File: config.mk
export PLATFORM = asap7
export DESIGN_NAME = dmem_arbiter
export DESIGN_NICKNAME = d
export VERILOG_FILES = /design/src/rtl/dmem_arbiter.sv
export SDC_FILE = /design/constraint.sdc
export NUM_CORES = 1
export LEC_CHECK = 0
export ABC_CLOCK_PERIOD_IN_PS = 1210
export BUFFER_PORTS_ARGS = -buffer_cell BUFx2_ASAP7_75t_R
export CORE_MARGIN = 1.5
export CORE_UTILIZATION = 25
export CORNER = TC
export DETAILED_ROUTE_END_ITERATION = 8
export GPL_ROUTABILITY_DRIVEN = 0
export GPL_TIMING_DRIVEN = 0
export PLACE_DENSITY = 0.5
export SLEW_MARGIN = 30
export SYNTH_ARGS = -nofsm -noshare
export SYNTH_HDL_FRONTEND = slang
export SYNTH_SLANG_ARGS = --single-unit
File: constraint.sdc
# times in ps, capacitances in fF
create_clock -name clk -period 1210 [get_ports clk]
set_clock_uncertainty 20 [all_clocks]
set_input_delay 242 -clock clk [delete_from_list [all_inputs] [get_ports clk]]
set_output_delay 242 -clock clk [all_outputs]
set_load 1 [all_outputs]
File: src/rtl/dmem_arbiter.sv
// Two-master arbiter/sequencer for the single DataMem port.
// Define DMEM_ARB_RR_EN for round-robin; fixed priority (master 0) otherwise.
module dmem_arbiter #(
    parameter int addrWidth = 32,
    parameter int dataWidth = 32
) (
    input  logic                 clk,
    input  logic                 rst,
    input  logic                 m0Req,
    output logic                 m0Ack,
    input  logic [addrWidth-1:0] m0Addr,
    input  logic [dataWidth-1:0] m0Wdata,
    input  logic [2:0]           m0MemOp,
    input  logic                 m0We,
    output logic                 m0Rvalid,
    output logic [dataWidth-1:0] m0Rdata,
    input  logic                 m1Req,
    output logic                 m1Ack,
    input  logic [addrWidth-1:0] m1Addr,
    input  logic [dataWidth-1:0] m1Wdata,
    input  logic [2:0]           m1MemOp,
    input  logic                 m1We,
    output logic                 m1Rvalid,
    output logic [dataWidth-1:0] m1Rdata,
    output logic [addrWidth-1:0] memAddr,
    output logic [dataWidth-1:0] memDin,
    output logic [2:0]           memOp,
    output logic                 memWe,
    input  logic [dataWidth-1:0] memDout
);

    typedef enum logic [1:0] {
        IDLE,
        ISSUE,
        RESP
    } state_t;

    state_t state;
    logic   owner;
    logic   pri0;
    logic   grant0;
    logic   grant1;

`ifdef DMEM_ARB_RR_EN
    logic lastGrant;

    // Remember the most recent winner so the other master wins the next tie
    always_ff @(posedge clk or posedge rst) begin
        if (rst) begin
            lastGrant <= 1'b1;
        end else if (grant0) begin
            lastGrant <= 1'b0;
        end else if (grant1) begin
            lastGrant <= 1'b1;
        end
    end

    assign pri0 = lastGrant;
`else
    assign pri0 = 1'b1;
`endif

    // Grants are only possible in IDLE; loser keeps its request pending
    always_comb begin
        grant0 = (state == IDLE) && m0Req && (!m1Req || pri0);
        grant1 = (state == IDLE) && m1Req && !grant0;
    end

    assign m0Ack = grant0;
    assign m1Ack = grant1;

    // Sequencer: latch winner, issue for one cycle, hold address for read
    always_ff @(posedge clk or posedge rst) begin
        if (rst) begin
            state    <= IDLE;
            owner    <= 1'b0;
            memAddr  <= '0;
            memDin   <= '0;
            memOp    <= '0;
            memWe    <= 1'b0;
            m0Rvalid <= 1'b0;
            m1Rvalid <= 1'b0;
            m0Rdata  <= '0;
            m1Rdata  <= '0;
        end else begin
            m0Rvalid <= 1'b0;
            m1Rvalid <= 1'b0;
            memWe    <= 1'b0;
            unique case (state)
                IDLE: begin
                    if (grant0 || grant1) begin
                        owner   <= grant1;
                        memAddr <= grant1 ? m1Addr : m0Addr;
                        memDin  <= grant1 ? m1Wdata : m0Wdata;
                        memOp   <= grant1 ? m1MemOp : m0MemOp;
                        memWe   <= grant1 ? m1We : m0We;
                        state   <= ISSUE;
                    end
                end
                ISSUE: begin
                    // memWe mirrors the latched direction during ISSUE
                    state <= memWe ? IDLE : RESP;
                end
                RESP: begin
                    if (owner) begin
                        m1Rdata  <= memDout;
                        m1Rvalid <= 1'b1;
                    end else begin
                        m0Rdata  <= memDout;
                        m0Rvalid <= 1'b1;
                    end
                    state <= IDLE;
                end
                default: state <= IDLE;
            endcase
        end
    end

endmodule

==> run metrics, run 1 <==
CP max FO 10; RSZ-0062 raised after global routing no; sequential share of power 0.303; period utilisation layout 0.545; Worst-Margin Slew 70.8 ps; final instance area 163 sq um; Die ar. 627 sq um; IO Count 308; final WL 3780 um; total track usage 0.0734; CTS tree built; Hold Crit Depth 1; Root Buffer BUFx8; yosys warns 1; vias per cell 6.48; Gate power share 0.479; n_diodes 0; Filler cells 2349; post-synth cell types 22; final core occ 0.340; main combinational cell family by area after synthesis compound AO/OA/AOI/OAI gates; first-pass GRT wire length 5450 um; flops & latches, synth 137; DRC Markers 0; P_sw 0.298 mW; Initial DRT Pass Iterations 4; CP Capture Type output pin; setup TNS 0 ps; Crit path required time 948 ps; Reg2Reg Depth 6; Skew-Pair Late Insertion Delay 80 ps; f_max 1.52 GHz; Post-Syn Area 121 sq um; layout cell share with drive strength beyond 1 0.518; H-tree depth 4; clk buf depth 2; FFs w/ async S/R, synth 1.00; die height 25.0 um; DR WL/cell 2.63 um; Tmin final 660 ps; Hold-fix buffers, CTS 0; # resized after CTS 0; DRT iter0 DRCs 183; number of cell rows 81; CP arrival 398 ps; ys flop type DFFASRHQNx1; reg2reg start state[0]; hold_ws 37.5 ps; cells after synthesis 798; area growth from synthesis to layout 34.6%; Worst Hold Launch m0Rdata[13]; Sw Share 0.343; Die Wd 25.0 um; final hold viol count 0; Rel. slew slack 0.779; post-synthesis adder-cell area fraction 0; Core ar. 481 sq um; Hold Path Class reg -> reg; startpoint types input pin; Reg clk slew, reported paths 12 ps; Sequential cell area 51.9 sq um; Compound-Gate Fraction of Synth Area 0.301; vias in the first global route 9021; number of buffer cells added on primary ports 305; Hold EP m0Rdata[13]; xor/xnor share of the synthesized area 0; pwr dens 5320 nW/um^2; grt ovf 0; P_int 0.570 mW; syn avg cell area 0.152 sq um; placed instance area 156 sq um; dpl hpwl 3070 um; Clock Power Share 0.218; VDD IR-drop max 2.34 mV; CTS Buf Count 17; via count 9308; Setup-failing EPs final 0; post-synthesis simple-gate area fraction 0.157; status complete, no violations; Sink Count 137; LEAKAGE 110 nW; postcts setup bufs 0; r2r setup slk 892 ps; Slew Limit Fails 0; antenna viol nets, final 0; nets@finish 1434; multi-input logic area 55.6 sq um; RR Endpoint memDin[15]; initial core utilization 0.252; post-synthesis sequential area ratio 0.428; critical path type in -> out; Max Cap Violations 0; largest net degree at the start of global routing 40
Yosys cell counts (all sizes together) (32+ instances only):
library cell	count	share of area
OR2	68	0.049
AND4	32	0.027
AND3	71	0.051
DFFASRHQN	137	0.43
INV	174	0.063
BUF	79	0.050
OA21	32	0.027
OA31	134	0.24
AOI21	32	0.031
OR4	32	0.027
cells in the final DEF (no fill, tap or decap), drive strengths merged, types with 32 or more instances in the layout:
| cell | count |
|---|---|
| AOI21 | 32 |
| OA31 | 134 |
| BUF | 414 |
| DFFASRHQN | 137 |
| OR4 | 32 |
| AND3 | 71 |
| AND4 | 32 |
| TIEHI | 137 |
| INV | 180 |
| OR2 | 68 |
| OA21 | 32 |
worst max-delay path by stage:
| stage | start | slack, ps | cells after the start | endpoint |
|---|---|---|---|---|
| finish | m0Req | 550 | 5 | m1Ack |
| CTS | m0Req | 550 | 5 | m1Ack |
| floorplan | rst | 578 | 1 | m0Rdata[0] |
| global route | m0Req | 543 | 5 | m1Ack |
| detailed placement | m0Req | 550 | 5 | m1Ack |
| global placement | rst | 418 | 2 | memDin[9] |
cell type report:
class                      instances  area share
clock buffer                      26      0.0432
tie                              137      0.0367
timing repair buffer             309       0.145
inverter                         174      0.0472
tap                              162      0.0289
clock inverter                     6     0.00330
buffer                            79      0.0371
sequential                       137       0.318
multi-input combinational        407       0.341
metal layers:
metal  track usage  vias up  routed length, um
M1               -     3478                  -
M2           0.151     5077               1430
M3           0.130      591               1590
M4          0.0548      162                519
M5          0.0299        0                238
M6               0        0                  0
M7               0        -                  0
power groups by stage:
stage,registers [mW],logic (mW),clock network (mW)
after floorplan,0.264,0.292,0
after global placement,0.268,0.419,0
after detailed placement,0.266,0.422,0
after CTS,0.264,0.423,0.193
after global routing,0.267,0.441,0.199
final,0.263,0.416,0.190
critical path: stages:
cell	delay, ps
BUFx2	26
INVx3	18
BUFx2	37
AND3x1	44
BUFx2	27
cell families after synthesis:
| group | Yosys count |
|---|---|
| buffers and inverters | 253 |
| AND/OR/NAND/NOR | 207 |
| AO/OA/AOI/OAI | 200 |
| flip-flops | 137 |
| other | 1 |
flip-flops by register name (all words and copies together), names as in the netlist, 2 cells and up:
name     count
m0Rdata     32
state        2
m1Rdata     32
memAddr     32
memOp        3
memDin      32
metrics by stage:
step | cells | power, mW | setup slack [ps]
2_1_floorplan | 934 | 0.556 | 578
3_3_place_gp | 1401 | 0.687 | 418
3_5_place_dp | 1405 | 0.688 | 550
4_1_cts | 1437 | 0.880 | 550
5_1_grt | 1437 | 0.907 | 543
6_report | 1437 | 0.869 | 550
(Power assumes the default switching activity.)
==> run 2: changes to the inputs <==
ABC_AREA = 1   (was not set)
ABC_CLOCK_PERIOD_IN_PS = 540   (was 1210)
PLACE_DENSITY = 0.51   (was 0.5)
clock period = 540 ps   (was 1210 ps; I/O delays follow)
==> run 2 against run 1 <==
- count of clock-buffer cells in the layout fell by 5
- design area down 1.4%
- register-to-register slack lost 640 ps
- worst hold slack got worse by 18 ps
- setup slack got worse by 460 ps
- highest routed layer unchanged
==> run metrics, run 2 <==
Top Metal Used M5; nets@finish 1516 (+5.7%); Post-Syn Area 118 sq um (-2.4%); Hold-fix buffers, CTS 0 (unchanged); pre-CTS WS 176 ps (-374 ps); IO Count 308 (unchanged); final core occ 0.343 (+0.00352); largest net degree at the start of global routing 42 (+5.0%); post-synth top area cell DFFASRHQNx1; Reg2Reg Depth 6 (unchanged); r2r setup slk 247 ps (-645 ps); most frequent cells in the layout 345 x BUFx2, 206 x INVx1, 200 x OAI21x1; DRT iter0 DRCs 107 (-42%); final instance area 161 sq um (-1.4%); final WL 3460 um (-8.4%); Skew-Pair Late Insertion Delay 81 ps (about the same); Hold Path Class in -> async; Sink Count 137 (unchanged); Initial DRT Pass Iterations 3 (-1); cells after synthesis 879 (+10%); n_diodes 0 (unchanged); # resized after CTS 0 (unchanged); FFs w/ async S/R, synth 1.00 (unchanged); grt ovf 0 (unchanged); DR WL/cell 2.28 um (-13%); setup TNS 0 ps (unchanged); postcts setup bufs 0 (unchanged); post-synthesis sequential area ratio 0.438 (+0.0103); Rel. slew slack 0.674 (-0.105); via count 8994 (-3.4%); LEAKAGE 105 nW (-4.5%); period utilisation layout 0.830; DP Cell Count 1485 (+5.7%); initial core utilization 0.253 (about the same); Core ar. 469 sq um (-2.4%); final hold viol count 0 (unchanged); Die ar. 614 sq um (-2.1%); CTS tree built; VDD IR-drop max 4.43 mV (+90%); ys flop type DFFASRHQNx1; vias per cell 5.93 (-8.5%); M3 Wirelength 1420 um (-11%); count leader, synth INVx1; CP Capture Type output pin; Filler cells 2366 (+0.72%); Die Wd 24.8 um (-1.0%); startpoint types flip-flop; Crit path required time 412 ps (-536 ps); yosys warns 1 (unchanged); dpl hpwl 2750 um (-10%); critical path type reg -> out; area growth from synthesis to layout 35.8%; Reg clk slew, reported paths 13 ps (about the same); number of buffer cells added on primary ports 307 (+0.66%); Synth area leaders DFFASRHQNx1 44%, OAI21x1 20%, NAND2x1 15%, NOR3x1 9.1%, INVx1 7.6%; clk buf depth 2 (unchanged); Root Buffer BUFx8; reg2reg start state[0]; worst setup path startpoint state[0]; Max Cap Violations 0 (unchanged); antenna viol nets, final 0 (unchanged); layout cell share with drive strength beyond 1 0.297 (-0.221); syn avg cell area 0.135 sq um (-11%); post-synth cell types 16 (-27%); most common cell after layout, fill and taps aside BUFx2; pwr dens 12300 nW/um^2 (+130%); CP arrival 320 ps (-78 ps); die height 24.8 um (-1.0%); Post-synth top cells 207 x INVx1, 200 x OAI21x1, 199 x NAND2x1; share of the synthesized area in the top cell type 0.438 (+0.0103); status complete, no violations; Worst-Margin Slew 104 ps (+33.7 ps); Setup-failing EPs final 0 (unchanged); H-tree depth 4 (unchanged); vias in the first global route 8677 (-3.8%); M4 WL 456 um (-12%); placed instance area 153 sq um (-1.9%); Slew Limit Fails 0 (unchanged); post-route setup slack 91.8 ps (-458 ps); CP max FO 10 (unchanged); number of cell rows 80 (-1.2%); first-pass GRT wire length 5160 um (-5.2%); M2 WL 1380 um (-3.5%); RSZ-0062 raised after global routing no; DRC Markers 0 (unchanged); total track usage 0.0692 (-0.00417); flops & latches, synth 137 (unchanged); final cell count without fillers 1517 (+5.6%); Tmin final 448 ps; RR Endpoint memDin[4]; CTS Buf Count 17 (unchanged); f_max 2.23 GHz
-- run 2: final cells by class --
class                   instances  area, sq um  share of cell area
plain buffers                  57         4.86              0.0302
clock buffers                  21         5.99              0.0372
clock inverters                11         2.23              0.0139
inverters                     208         9.16              0.0569
multi-input cells             476         52.5               0.326
flip-flops and latches        137         51.9               0.323
well taps                     160         4.67              0.0290
tie cells                     137         5.99              0.0372
repair buffers                310         23.6               0.146
-- run 2: logic make-up (layout without fill, tap and decap cells) --
group | after synthesis | count (layout) | synth area share
AO/OA/AOI/OAI | 203 | 203 | 0.200
buffers and inverters | 265 | 607 | 0.118
flip-flops | 137 | 137 | 0.438
other | 1 | 137 | 0.000369
AND/OR/NAND/NOR | 273 | 273 | 0.244
-- run 2: worst max-delay path by stage --
stage,end,cells after the start
2_1_floorplan,m0Rdata[0],1
6_report,m0Ack,5
4_1_cts,m0Ack,5
3_5_place_dp,m1Ack,5
5_1_grt,m0Ack,5
3_3_place_gp,memOp[1],2
-- run 2: worst max-delay path, cell delays in order (launching register included) --
cell	delay [ps]
DFFASRHQNx1	76
NAND2x2	28
BUFx4f	33
BUFx2	51
NOR2x1	24
BUFx2	25
-- run 2: per-stage QoR --
stage,power [mW],hold slack [ps]
2_1_floorplan,1.29,34.8
3_3_place_gp,1.60,36.3
3_5_place_dp,1.60,36.4
4_1_cts,2.02,20.9
5_1_grt,2.08,12.5
6_report,1.98,19.6
-- run 2: metal layers --
layer  GRT usage  vias to the layer above
M5        0.0288                        0
M3         0.118                      522
M6             0                        0
M1             -                     3448
M2         0.149                     4855
M7             0                        -
M4        0.0502                      169
-- run 2: report_power, final --
group / switching [mW] / internal [mW]
clock network: 0.161 / 0.247
logic: 0.601 / 0.374
registers: 0.0794 / 0.522
total: 0.841 / 1.14
